## config.mk

```make
export PLATFORM = ihp-sg13g2
export DESIGN_NAME = mem_arbiter
export DESIGN_NICKNAME = d
export VERILOG_FILES = /design/src/rtl/mem_arb_pkg.sv /design/src/rtl/mem_arbiter_rr_pick2.sv /design/src/rtl/mem_arbiter.sv
export SDC_FILE = /design/constraint.sdc
export NUM_CORES = 1
export LEC_CHECK = 0
export BUFFER_PORTS_ARGS = -buffer_cell sg13g2_buf_1
export CELL_PAD_IN_SITES_DETAIL_PLACEMENT = 1
export CELL_PAD_IN_SITES_GLOBAL_PLACEMENT = 2
export CORE_UTILIZATION = 32
export DETAILED_ROUTE_END_ITERATION = 8
export HOLD_SLACK_MARGIN = 0.08
export PLACE_DENSITY_LB_ADDON = 0.1
export SLEW_MARGIN = 0
export SYNTH_ARGS = -nofsm -noshare
export SYNTH_HDL_FRONTEND = slang
export SYNTH_SLANG_ARGS = --single-unit
```

## constraint.sdc

```tcl
create_clock -name clk -period 1 [get_ports clk]
set_input_delay 0.25 -clock clk [delete_from_list [all_inputs] [get_ports clk]]
set_output_delay 0.25 -clock clk [all_outputs]
set_load 0.005 [all_outputs]
```

## src/rtl/mem_arb_pkg.sv

```systemverilog
// rtl/mem_arb_pkg.sv - shared types and constants for the two-port memory arbiter
package mem_arb_pkg;

  localparam int AW_DEF = 12;
  localparam int DW_DEF = 12;

  localparam logic PORT_FETCH = 1'b0;
  localparam logic PORT_DATA  = 1'b1;

  typedef enum logic [1:0] {
    IDLE   = 2'd0,
    ACCESS = 2'd1,
    DONE   = 2'd2
  } state_e;

endpackage

```

## src/rtl/mem_arbiter_rr_pick2.sv

```systemverilog
// rtl/mem_arbiter_rr_pick2.sv - combinational two-way round-robin picker
module rr_pick2
  import mem_arb_pkg::*;
(
  input  logic req0_i,
  input  logic req1_i,
  input  logic last_i,
  output logic win_o,
  output logic valid_o
);

  // On a tie the port that did not win last time is chosen.
  always_comb begin
    valid_o = req0_i | req1_i;
    if (req0_i && req1_i) begin
      win_o = ~last_i;
    end else if (req1_i) begin
      win_o = PORT_DATA;
    end else begin
      win_o = PORT_FETCH;
    end
  end

endmodule

```

## src/rtl/mem_arbiter.sv

```systemverilog
// rtl/mem_arbiter.sv - round-robin arbiter/sequencer for the shared single-port memory
// Optional per-port completion counters with MEM_ARB_STATS_EN.
module mem_arbiter
  import mem_arb_pkg::*;
#(
  parameter int AW = AW_DEF,
  parameter int DW = DW_DEF
) (
  input  logic          clk,
  input  logic          rst,
  input  logic          req0,
  input  logic          req1,
  input  logic          we0,
  input  logic          we1,
  input  logic [AW-1:0] addr0,
  input  logic [AW-1:0] addr1,
  input  logic [DW-1:0] wdata0,
  input  logic [DW-1:0] wdata1,
  output logic          gnt0,
  output logic          gnt1,
  output logic          done0,
  output logic          done1,
  output logic [DW-1:0] rdata0,
  output logic [DW-1:0] rdata1,
  output logic          mem_rden,
  output logic          mem_wren,
  output logic [AW-1:0] mem_addr,
  output logic [DW-1:0] mem_wdata,
  input  logic [DW-1:0] mem_rdata
`ifdef MEM_ARB_STATS_EN
  ,
  output logic [15:0]   stat_cnt0,
  output logic [15:0]   stat_cnt1
`endif
);

  state_e        state_q, state_d;
  logic          last_q, last_d;
  logic          gnt0_q, gnt0_d, gnt1_q, gnt1_d;
  logic          done0_q, done0_d, done1_q, done1_d;
  logic          mem_rden_q, mem_rden_d, mem_wren_q, mem_wren_d;
  logic [AW-1:0] mem_addr_q, mem_addr_d;
  logic [DW-1:0] mem_wdata_q, mem_wdata_d;
  logic [DW-1:0] rdata0_q, rdata0_d, rdata1_q, rdata1_d;

  logic pick_win, pick_valid;

  rr_pick2 u_pick (
    .req0_i  (req0),
    .req1_i  (req1),
    .last_i  (last_q),
    .win_o   (pick_win),
    .valid_o (pick_valid)
  );

  always_ff @(posedge clk) begin
    if (!rst) begin
      state_q     <= IDLE;
      last_q      <= PORT_DATA;
      gnt0_q      <= 1'b0;
      gnt1_q      <= 1'b0;
      done0_q     <= 1'b0;
      done1_q     <= 1'b0;
      mem_rden_q  <= 1'b0;
      mem_wren_q  <= 1'b0;
      mem_addr_q  <= '0;
      mem_wdata_q <= '0;
      rdata0_q    <= '0;
      rdata1_q    <= '0;
    end else begin
      state_q     <= state_d;
      last_q      <= last_d;
      gnt0_q      <= gnt0_d;
      gnt1_q      <= gnt1_d;
      done0_q     <= done0_d;
      done1_q     <= done1_d;
      mem_rden_q  <= mem_rden_d;
      mem_wren_q  <= mem_wren_d;
      mem_addr_q  <= mem_addr_d;
      mem_wdata_q <= mem_wdata_d;
      rdata0_q    <= rdata0_d;
      rdata1_q    <= rdata1_d;
    end
  end

  // last_q doubles as the owner of the access in flight.
  always_comb begin
    state_d     = state_q;
    last_d      = last_q;
    gnt0_d      = 1'b0;
    gnt1_d      = 1'b0;
    done0_d     = 1'b0;
    done1_d     = 1'b0;
    mem_rden_d  = 1'b0;
    mem_wren_d  = 1'b0;
    mem_addr_d  = mem_addr_q;
    mem_wdata_d = mem_wdata_q;
    rdata0_d    = rdata0_q;
    rdata1_d    = rdata1_q;

    case (state_q)
      IDLE, DONE: begin
        if (pick_valid) begin
          state_d = ACCESS;
          last_d  = pick_win;
          if (pick_win == PORT_DATA) begin
            gnt1_d      = 1'b1;
            mem_addr_d  = addr1;
            mem_wdata_d = wdata1;
            mem_wren_d  = we1;
            mem_rden_d  = ~we1;
          end else begin
            gnt0_d      = 1'b1;
            mem_addr_d  = addr0;
            mem_wdata_d = wdata0;
            mem_wren_d  = we0;
            mem_rden_d  = ~we0;
          end
        end else begin
          state_d = IDLE;
        end
      end
      ACCESS: begin
        state_d = DONE;
        if (last_q == PORT_DATA) begin
          done1_d = 1'b1;
          if (mem_rden_q) rdata1_d = mem_rdata;
        end else begin
          done0_d = 1'b1;
          if (mem_rden_q) rdata0_d = mem_rdata;
        end
      end
      default: state_d = IDLE;
    endcase
  end

  assign gnt0      = gnt0_q;
  assign gnt1      = gnt1_q;
  assign done0     = done0_q;
  assign done1     = done1_q;
  assign rdata0    = rdata0_q;
  assign rdata1    = rdata1_q;
  assign mem_rden  = mem_rden_q;
  assign mem_wren  = mem_wren_q;
  assign mem_addr  = mem_addr_q;
  assign mem_wdata = mem_wdata_q;

`ifdef MEM_ARB_STATS_EN
  logic [15:0] stat_cnt0_q, stat_cnt0_d, stat_cnt1_q, stat_cnt1_d;

  // Counters advance on the edge that closes the done cycle and saturate.
  always_comb begin
    stat_cnt0_d = stat_cnt0_q;
    stat_cnt1_d = stat_cnt1_q;
    if (done0_q && (stat_cnt0_q != 16'hFFFF)) stat_cnt0_d = stat_cnt0_q + 16'd1;
    if (done1_q && (stat_cnt1_q != 16'hFFFF)) stat_cnt1_d = stat_cnt1_q + 16'd1;
  end

  always_ff @(posedge clk) begin
    if (!rst) begin
      stat_cnt0_q <= '0;
      stat_cnt1_q <= '0;
    end else begin
      stat_cnt0_q <= stat_cnt0_d;
      stat_cnt1_q <= stat_cnt1_d;
    end
  end

  assign stat_cnt0 = stat_cnt0_q;
  assign stat_cnt1 = stat_cnt1_q;
`endif

endmodule
```

* Yosys cells after proc, flatten, opt, wreduce, memory -nomap -nowiden *
Index checks and enable logic that the tools add are counted.

word-level totals
  register bits = 57
  latch bits = 0
  bits in writable memories = 0
  bits in read-only memories = 0
  input bits = 66
  output and inout port bits = 54
  memories = 0

operators by class
  $add $sub $neg = 0
  multiply operators = 0
  div/mod/pow operators = 0
  order comparisons = 0
  eq/ne operators = 2
  shifts and indexed selects = 0
  multiplexer cells = 12
  bitwise operators = 4
  reductions and logical operators = 8

operator list
  cell                                                  number
  two-way mux 12 bit                                    2
  two-way mux 1 bit                                     9
  AND reduction 3 bit                                   3
  case mux 2 bit (2 select lines)                       1
  AND reduction 2 bit                                   2
  NOT 1 bit                                             3
  equality test 2 x 1 -> 1 bit (second input constant)  1
  equality test 2 bit (second input constant)           1
  zero test 2 bit                                       1
  OR reduction 2 bit                                    1
  logical AND 1 bit                                     1
  OR 1 bit                                              1

* Logic depth before layout (Yosys ltp) *
Gate-level depths: netlist (run 1).

  depth in word-level cells = 3
  depth in mapped cells = 6
  depth with buffers taken out = 3

* Hierarchy *
Synthesis (run 1) repeated with hierarchy kept, for this count alone.

second synthesis, totals
  cell total of the unflattened synthesis = 253
  area total of the unflattened synthesis = 4,913.4 um2

modules (own cells, without submodules)
  module       instances  cells each  area each (um2)  sequential area each (um2)
  mem_arbiter  1          250         4,889.8          2,792.4
  rr_pick2     1          3           23.6             0.0

* Worst setup path before layout (run 1) *
OpenSTA, ideal clock, no wires.

  kind = input to register
  start = input rst
  end = register mem_addr_q[0] (netlist: mem_addr[0])
  library setup time = 122 ps
  arrival time = 766 ps
  data required time = 878 ps
  setup slack = 112 ps
  stages = 6
  path buffers = 3
  path through = buf_8 > nor2b_1 > buf_4 > buf_8 > nand4_1 > nand3_1

RTL lines
  what                  RTL line           text
  from (decl)           mem_arbiter.sv:10  input logic rst,
  to (signal assigned)  mem_arbiter.sv:79  mem_addr_q <= mem_addr_d;
  to (decl)             mem_arbiter.sv:42  logic [AW-1:0] mem_addr_q, mem_addr_d;

* Worst setup path after layout (run 1) *
  start = register state_q[0]
  end = register rdata1_q[5] (netlist: rdata1[5])

on the way
  longest elaborated chain between the ends = 2

RTL lines
  what                           RTL line            text
  from (decl)                    mem_arbiter.sv:37   state_e state_q, state_d;
  from (signal assigned)         mem_arbiter.sv:71   state_q <= state_d;
  equality test 2 x 1 -> 1 bit   mem_arbiter.sv:101  case (state_q)
  AND reduction 3 bit (no line)  --
  to (signal assigned)           mem_arbiter.sv:82   rdata1_q <= rdata1_d;
  to (decl)                      mem_arbiter.sv:44   logic [DW-1:0] rdata0_q, rdata0_d, rdata1_q, rdata1_d;

Every way passes these cells.
A chain may end at the register's enable or synchronous reset.

==> results.sh, run 1 <==
export IMPL_postSynthCellCount=293
export IMPL_layout_common_cells="153 x buf_1, 62 x and2_1, 57 x tiehi"
export IMPL_htree_levels=4
export IMPL_gp_congestion=0.516
export IMPL_cts_buffer_depth=2
export IMPL_drc=0
export IMPL_first_iter_violations=96
export IMPL_cp_end_kind="flip-flop"
export IMPL_p_leak_nw=535
export IMPL_setup_viol=0
export IMPL_final_common_cell="buf_1"
export IMPL_clk_pin_slew_ns=0.03
export IMPL_failed_checks="fanout limit"
export IMPL_final_cells=526
export IMPL_dpl_hpwl_mm=11.3
export IMPL_fmax_mhz=1090
export IMPL_worst_setup_path_type="flip-flop to flip-flop"
export IMPL_cts_sinks=57
export IMPL_fin_util=0.463
export IMPL_cts_root_buf="buf_4"
export IMPL_timing_rr_end="rdata1[5]"
export IMPL_n_tap_cell=0
export IMPL_skew_ns=0.00427
export IMPL_wl_metal2_mm=7.62
export IMPL_hold_depth=3
export IMPL_max_cap_violations=0
export IMPL_tritoncts_num_buffers=17
export IMPL_ff2ff_path_depth=4
export IMPL_vias=2748
export IMPL_die_h_um=164
export IMPL_yosysWarnings=1
export IMPL_drv_fanout=1
export IMPL_boundaryPins=120
export IMPL_slew_viol_final=0
export IMPL_synth_seq_cells=57
export IMPL_timing_hold_ws_ns=0.114
export IMPL_placed_area_um2=7000
export IMPL_drt_wl_total_mm=13.8
export IMPL_dp_cells=501
export IMPL_postLayoutCellArea_um2=7450
export IMPL_hold_viol=0
export IMPL_syn_area_um2=5360
export IMPL_holdCritPathClass="input port to flip-flop"
export IMPL_die_w_um=164
export IMPL_synth_area_per_cell_um2=18.3
export IMPL_overflow=0
export IMPL_via_per_inst=5.22
export IMPL_drive_above_1_share=0.0989
export IMPL_clkLatencyLatePin_ns=0.33
export IMPL_status="finished with violations"
export IMPL_whs_endpoint="mem_wdata[0]"
export IMPL_cp_max_fo=8
export IMPL_die_area_um2=27000
export IMPL_rsz0062_at_grt="false"
export IMPL_antenna_found_initial=0
export IMPL_r2r_setup_slack_ns=0.08
export IMPL_power_density_nw_per_um2=769
export IMPL_cts_tree="done"
export IMPL_initial_utilization=0.333
export IMPL_irDropWorstVdd_v=0.00746
export IMPL_fp_row_count=33
export IMPL_final_min_clock_period_ns=0.919
export IMPL_grt_pass1_vias=3064
export IMPL_ys_seq_area_frac=0.521
export IMPL_port_buffers=119
export IMPL_drt_antenna_violating_nets=0
export IMPL_wl_per_cell_um=26.2
export IMPL_cp_start_kind="flip-flop"
export IMPL_diodes=0
export IMPL_coreArea_um2=16100
export IMPL_min_delay_start="wdata0[0]"
export IMPL_area_growth_pct=39.0
export IMPL_first_pass_iters=4
export IMPL_final_net_count=587
export IMPL_period_share=0.919
export IMPL_yosys_cell_types_count=21
export IMPL_metal4WireLength_um=113
export IMPL_top_layer="Metal4"
export IMPL_worstPathRequired_ns=1.21
export IMPL_grt_pass1_wl_mm=21.5
export IMPL_worst_ep_arrival_time_ns=1.13
export IMPL_dpl_worst_slack_ns=-0.0802
export IMPL_fin_total_pwr_mw=5.73
export IMPL_grt_max_degree=17
export IMPL_tns_ns=0
export IMPL_slew_headroom=0.926
export IMPL_worst_slack_ns=0.0809
export IMPL_track_usage=0.0718
export IMPL_tightestPinTransition_ns=0.185
export IMPL_wl_metal3_mm=6.03
export IMPL_reg2reg_from="state_q[0]"
-- routing by layer --
layer | track usage | vias to the layer above
Metal1 | - | 1505
Metal2 | 0.183 | 1221
Metal3 | 0.112 | 22
Metal4 | 0 | 0
Metal5 | 0 | -
-- area by class of cell --
cell class              instances  area (um^2)
fillers                      1154         8660
clock inverters                 7         38.1
tie cells                      57          414
multi-input cells             204         2180
flip-flops and latches         57         2790
clock buffers                  17          392
repair buffers                184         1630
-- cells in the mapped netlist (all sizes together) --
| library cell | instances | area (um^2) |
|---|---|---|
| nor2b | 5 | 49.0 |
| nand3b | 2 | 25.4 |
| buf | 31 | 383 |
| nor3 | 1 | 16.3 |
| nand2 | 2 | 14.5 |
| nor2 | 2 | 18.1 |
| tiehi | 1 | 7.26 |
| a21oi | 2 | 18.1 |
| nand4 | 48 | 523 |
| dfrbpq | 57 | 2790 |
| mux2 | 24 | 435 |
| nand2b | 2 | 18.1 |
| and3 | 2 | 25.4 |
| and2 | 62 | 562 |
| nand3 | 27 | 245 |
| o21ai | 25 | 227 |
-- report_power, final --
| part | internal, mW | switching (mW) | total (mW) |
|---|---|---|---|
| sequential | 3.22 | 0.0401 | 3.26 |
| combinational | 0.258 | 0.276 | 0.534 |
| clock | 1.22 | 0.711 | 1.93 |
| total | 4.70 | 1.03 | 5.73 |
-- how the worst max path moves through the flow --
stage | slack, ns | startpoint | to
final | 0.08 | state_q[0] | rdata1[5]
after global routing | 0.001 | state_q[0] | rdata1[3]
after CTS | 0.04 | state_q[0] | rdata1[3]
after detailed placement | -0.08 | rst | mem_addr[3]
after global placement | -0.06 | rst | mem_addr[4]
after floorplan | 0.11 | rst | mem_addr[0]
-- cells by family (layout without fill, tap and decap cells) --
| family | count (synthesis) | in the layout | share of synthesized area |
|---|---|---|---|
| other cells | 1 | 57 | 0.00135 |
| compound gates | 27 | 27 | 0.0457 |
| mux | 24 | 24 | 0.0812 |
| flops | 57 | 57 | 0.521 |
| simple gates | 153 | 153 | 0.279 |
| buf+inv | 31 | 208 | 0.0714 |
-- what timing repair did --
item                       4_1_cts  5_1_grt
hold buffers                     0        0
setup endpoints to repair        0       11
setup buffers                    0        1
resized for setup                0        4
-- registers in the layout, summed over array words and instances, names as in the netlist --
signal,flops
gnt1,1
mem_addr,12
state_q,2
done0,1
done1,1
rdata0,12
mem_wren,1
last_q,1
mem_rden,1
mem_wdata,12
rdata1,12
gnt0,1
-- critical path, cell delays in order (launching register included) --
cell and delay, ns:
dfrbpq_1 0.22, nor2b_2 0.13, nand3_1 0.12, buf_2 0.17, mux2_1 0.16
(Power assumes the default switching activity.)
==> inputs of run 2 (changes only) <==
ABC_AREA = 1   (was default)
CORE_UTILIZATION = 31   (was 32)
==> run 2 against run 1 <==
Effect of this change: the flow still finishes with violations (fanout limit); synthesized cell count increased by 5.8%; sequential power barely moved; register-to-register slack improved by 0.02 ns; flip-flop and latch count did not move; highest routed layer unchanged; cell count is 0.19% higher; critical path type unchanged; combinational power decreased by 9.7%; largest power group unchanged; critical endpoint is now rdata0[9]; maximum frequency increased by 2.3%.
==> results.sh, run 2 <==
export IMPL_overflow=0
export IMPL_max_cap_violations=0
export IMPL_wl_per_cell_um=23.3
export IMPL_cp_start_kind="flip-flop"
export IMPL_cts_tree="done"
export IMPL_path_cells="inv_1 -> nand3_1 -> buf_1 -> buf_4 -> nor2_2 -> nor3_2"
export IMPL_first_iter_violations=96
export IMPL_reg2reg_from="last_q"
export IMPL_status="finished with violations"
export IMPL_synth_area_per_cell_um2=16.9
export IMPL_r2r_setup_slack_ns=0.10
export IMPL_grt_max_degree=17
export IMPL_worstPathRequired_ns=1.21
export IMPL_metal4WireLength_um=69
export IMPL_tritoncts_num_buffers=17
export IMPL_yosysWarnings=1
export IMPL_coreArea_um2=16100
export IMPL_layout_common_cells="129 x buf_1, 81 x nand2_1, 57 x tiehi"
export IMPL_wl_metal2_mm=6.83
export IMPL_drt_wl_total_mm=12.3
export IMPL_final_min_clock_period_ns=0.898
export IMPL_irDropWorstVdd_v=0.00720
export IMPL_tightestPinTransition_ns=0.189
export IMPL_grt_pass1_wl_mm=19.3
export IMPL_synth_seq_cells=57
export IMPL_p_int_mw=4.67
export IMPL_area_growth_pct=36.8
export IMPL_power_switching_mw=1.02
export IMPL_setup_viol=0
export IMPL_ys_seq_area_frac=0.535
export IMPL_grt_pass1_vias=2911
export IMPL_htree_levels=4
export IMPL_clk_pin_slew_ns=0.03
export IMPL_cts_buffer_depth=2
export IMPL_worst_ep_arrival_time_ns=1.11
export IMPL_postSynthCellCount=310
export IMPL_die_w_um=165
export IMPL_antenna_found_initial=0
export IMPL_p_sw_frac=0.179
export IMPL_synthTopCellsByCount="81 x nand2_1, 57 x dfrbpq_1, 55 x nand3_1, 44 x nor2_2, 21 x nor3_2"
export IMPL_combPwrFrac=0.085
export IMPL_cts_root_buf="buf_4"
export IMPL_boundaryPins=120
export IMPL_drive_above_1_share=0.218
export IMPL_wl_metal3_mm=5.35
export IMPL_slowest_delay_ns=0.21
export IMPL_ys_flop_type="dfrbpq_1"
export IMPL_dp_cells=502
export IMPL_first_pass_iters=4
export IMPL_failed_checks="fanout limit"
export IMPL_cp_slowest_cell="dfrbpq_1"
export IMPL_min_delay_start="wdata1[1]"
export IMPL_final_common_cell="buf_1"
export IMPL_synth_most_common_cell="nand2_1"
export IMPL_cp_max_fo=8
export IMPL_startpoint="last_q"
export IMPL_gp_congestion=0.541
export IMPL_final_cells=527
export IMPL_synth_top_area_frac=0.535
export IMPL_fin_total_pwr_mw=5.69
export IMPL_final_net_count=588
export IMPL_p_seq_frac=0.576
export IMPL_diodes=0
export IMPL_track_usage=0.0651
export IMPL_worst_setup_path_type="flip-flop to flip-flop"
export IMPL_tns_ns=0
export IMPL_initial_utilization=0.324
export IMPL_fp_row_count=33
export IMPL_drt_antenna_violating_nets=0
export IMPL_clkLatencyLatePin_ns=0.33
export IMPL_cp_end_kind="flip-flop"
export IMPL_syn_area_um2=5220
export IMPL_period_share=0.898
export IMPL_synthTopCellsByArea="dfrbpq_1 53%, nand2_1 11%, nand3_1 9.6%"
export IMPL_cts_sinks=57
export IMPL_port_buffers=119
export IMPL_n_tap_cell=0
export IMPL_clkPwrFrac=0.339
export IMPL_via_per_inst=4.68
export IMPL_drv_fanout=1
export IMPL_fmax_mhz=1110
export IMPL_rsz0062_at_grt="false"
export IMPL_yosys_cell_types_count=20
export IMPL_p_leak_nw=547
export IMPL_hold_viol=0
export IMPL_holdCritPathClass="input port to flip-flop"
export IMPL_die_h_um=165
export IMPL_vias=2468
export IMPL_dpl_hpwl_mm=10.1
export IMPL_skew_ns=0.00948
export IMPL_drc=0
export IMPL_slew_headroom=0.924
export IMPL_slew_viol_final=0
export IMPL_power_density_nw_per_um2=796
export IMPL_yosysTopAreaCell="dfrbpq_1"
export IMPL_die_area_um2=27200
run 2: metrics by stage:
stage	cell area, um^2	setup slack, ns	util	hold slack [ns]
2_1_floorplan	5630	0.161	-	0.266
3_3_place_gp	6690	-0.0189	0.416	0.282
3_5_place_dp	6690	-0.0287	0.416	0.284
4_1_cts	7120	0.0673	0.442	0.0948
5_1_grt	7150	0.00165	0.444	0.0821
6_report	7150	0.102	0.444	0.113
run 2: path summary, 6_finish.rpt:
| check | to | cells past startpoint |
|---|---|---|
| max | rdata0[9] | 6 |
| min | mem_wdata[1] | 3 |
| max reg2reg | rdata0[9] | 6 |
| min reg2reg | mem_addr[11] | 2 |
run 2: power by group through the flow:
stage	Combinational [mW]	Clock (mW)	Sequential, mW
after floorplan	0.243	0	3.30
after global placement	0.482	0	3.31
after detailed placement	0.489	0	3.31
after CTS	0.491	2.00	3.28
after global routing	0.554	2.11	3.28
final	0.482	1.93	3.27
run 2: area by class of cell:
type / count / area (um^2)
repair buffers: 157 / 1350
tie cells: 57 / 414
multi-input cells: 225 / 2120
inverters: 7 / 43.5
clock inverters: 7 / 38.1
fillers: 1172 / 8960
clock buffers: 17 / 392
flip-flops and latches: 57 / 2790
run 2: repair_timing:
action,in CTS,in global routing
resized for setup,0,2
hold endpoints to repair,0,1
setup endpoints to repair,0,5
setup buffers,0,0
hold buffers,0,1
run 2: cells by family after synthesis:
family,synth area share
AO/OA/AOI/OAI,0.00347
AND/OR/NAND/NOR,0.402
flip-flops,0.535
other,0.00139
buffers and inverters,0.0590
run 2: metal layers:
layer / vias to the layer above / global-route usage / share of wire
Metal1: 1426 / - / -
Metal3: 6 / 0.0999 / 0.44
Metal2: 1036 / 0.168 / 0.56
Metal4: 0 / 0 / 0.0056
Metal5: - / 0 / 0
run 2: worst max-delay path, delay by kind of cell (launching register included):
kind / cells / cell delay (ns)
DFF: 1 / 0.21
and+or+nand+nor: 3 / 0.25
buffers and inverters: 3 / 0.31
==> inputs of run 3 (changes only) <==
REMOVE_ABC_BUFFERS = 1   (was default)
==> run 3 against run 2 <==
Effect of this change: critical path type unchanged; sequential share of layout area fell by 0.50 points; via count grew 3.7%; global-route usage hardly changed; the flow still finishes with violations (fanout limit).
==> results.sh, run 3 (synthesized netlist as in run 2, its figures left out) <==
export IMPL_drv_fanout=1
export IMPL_dp_cells=504
export IMPL_worst_ep_arrival_time_ns=1.12
export IMPL_first_pass_iters=4
export IMPL_grt_pass1_wl_mm=19.3
export IMPL_power_switching_mw=1.01
export IMPL_drt_antenna_violating_nets=0
export IMPL_p_int_mw=4.68
export IMPL_diodes=0
export IMPL_slew_viol_final=0
export IMPL_irDropWorstVdd_v=0.00908
export IMPL_die_w_um=165
export IMPL_cts_root_buf="buf_4"
export IMPL_p_sw_frac=0.177
export IMPL_coreArea_um2=16100
export IMPL_grt_max_degree=17
export IMPL_period_share=0.909
export IMPL_slew_headroom=0.898
export IMPL_post_cts_resized=0
export IMPL_via_per_inst=4.83
export IMPL_rsz0062_at_grt="false"
export IMPL_cts_tree="done"
export IMPL_dpl_worst_slack_ns=-0.108
export IMPL_final_net_count=591
export IMPL_vias=2560
export IMPL_cp_slowest_cell="buf_1"
export IMPL_cp_max_fo=8
export IMPL_fillers=1172
export IMPL_fmax_mhz=1100
export IMPL_hold_viol=0
export IMPL_area_growth_pct=38.5
export IMPL_fin_util=0.449
export IMPL_die_area_um2=27200
export IMPL_antenna_found_initial=0
export IMPL_worst_setup_path_type="flip-flop to flip-flop"
export IMPL_slowest_delay_ns=0.24
export IMPL_htree_levels=4
export IMPL_overflow=0
export IMPL_final_common_cell="buf_1"
export IMPL_wl_per_cell_um=24.0
export IMPL_layout_common_cells="137 x buf_1, 81 x nand2_1, 57 x dfrbpq_1, 57 x tiehi, 55 x nand3_1"
export IMPL_worstPathRequired_ns=1.22
export IMPL_cpMostUsedCell="nor2_2"
export IMPL_initial_utilization=0.324
export IMPL_final_min_clock_period_ns=0.909
export IMPL_skew_ns=0.00565
export IMPL_tightestPinTransition_ns=0.256
export IMPL_drt_wl_total_mm=12.7
export IMPL_holdCritPathClass="input port to flip-flop"
export IMPL_die_h_um=165
export IMPL_combPwrFrac=0.089
export IMPL_ctsHoldBuffers=0
export IMPL_p_leak_nw=542
export IMPL_power_density_nw_per_um2=786
export IMPL_max_cap_violations=0
export IMPL_cp_start_kind="flip-flop"
export IMPL_drc=0
export IMPL_n_tap_cell=0
export IMPL_clk_pin_slew_ns=0.03
export IMPL_fp_row_count=33
export IMPL_failed_checks="fanout limit"
export IMPL_metal4WireLength_um=15
export IMPL_clkPwrFrac=0.336
export IMPL_first_iter_violations=81
export IMPL_worst_slack_ns=0.0907
export IMPL_gp_congestion=0.521
export IMPL_tritoncts_num_buffers=17
export IMPL_path_cells="inv_2 -> nor2_2 -> nand3_1 -> buf_1 -> nor2_2 -> nor3_2"
export IMPL_grt_pass1_vias=2927
export IMPL_setup_viol=0
export IMPL_status="finished with violations"
export IMPL_post_cts_repair_setup_buffers=0
export IMPL_wl_metal2_mm=6.81
export IMPL_wl_metal3_mm=5.89
export IMPL_track_usage=0.0650
export IMPL_dpl_hpwl_mm=10.5
export IMPL_cp_end_kind="flip-flop"
export IMPL_p_seq_frac=0.575
export IMPL_final_cells=530
export IMPL_port_buffers=119
export IMPL_cts_sinks=57
export IMPL_clkLatencyLatePin_ns=0.33
export IMPL_cts_buffer_depth=2
export IMPL_boundaryPins=120
export IMPL_drive_above_1_share=0.208
## run 3: routing by layer
| metal | part of all wire | track usage |
|---|---|---|
| Metal2 | 0.54 | 0.156 |
| Metal3 | 0.46 | 0.108 |
| Metal4 | 0.0012 | 0 |
| Metal5 | 0 | 0 |
## run 3: layout make-up
cell class                      count  area [um^2]  share of cell area
Sequential cell                    57         2790               0.386
Multi-Input combinational cell    225         2120               0.292
Timing Repair Buffer              160         1440               0.199
Tie cell                           57          414              0.0572
Clock buffer                       17          392              0.0542
Inverter                            7         43.5             0.00602
Clock inverter                      7         38.1             0.00527
## run 3: path summary, 6_finish.rpt
| path | start | end | slack [ns] | cells past startpoint |
|---|---|---|---|---|
| worst max-delay path | state_q[0] | rdata1[10] | 0.09 | 6 |
| worst min-delay path | wdata1[3] | mem_wdata[3] | 0.11 | 3 |
| worst max register to register | state_q[0] | rdata1[10] | 0.09 | 6 |
| worst min register to register | mem_addr[0] | mem_addr[0] | 0.29 | 2 |
## run 3: power groups by stage
stage / clock network, mW / logic [mW] / registers, mW
6_report: 1.91 / 0.505 / 3.27
5_1_grt: 2.07 / 0.575 / 3.28
4_1_cts: 1.96 / 0.517 / 3.28
3_5_place_dp: 0 / 0.514 / 3.31
3_3_place_gp: 0 / 0.507 / 3.31
2_1_floorplan: 0 / 0.195 / 3.30
## run 3: worst max-delay path, delay by kind of cell (launching register included)
| family | cells | cell delay (ns) |
|---|---|---|
| flip-flops | 1 | 0.19 |
| AND/OR/NAND/NOR | 4 | 0.34 |
| buffers and inverters | 2 | 0.28 |
## run 3: stage by stage
step | cell area (um^2) | setup TNS, ns | hold WS [ns] | total power [mW]
floorplan | 5370 | -14.40 | 0.266 | 3.49
global placement | 6790 | -0.599 | 0.280 | 3.81
detailed placement | 6790 | -2.24 | 0.287 | 3.82
CTS | 7220 | 0 | 0.0992 | 5.76
global route | 7230 | 0 | 0.101 | 5.92
finish | 7230 | 0 | 0.109 | 5.69
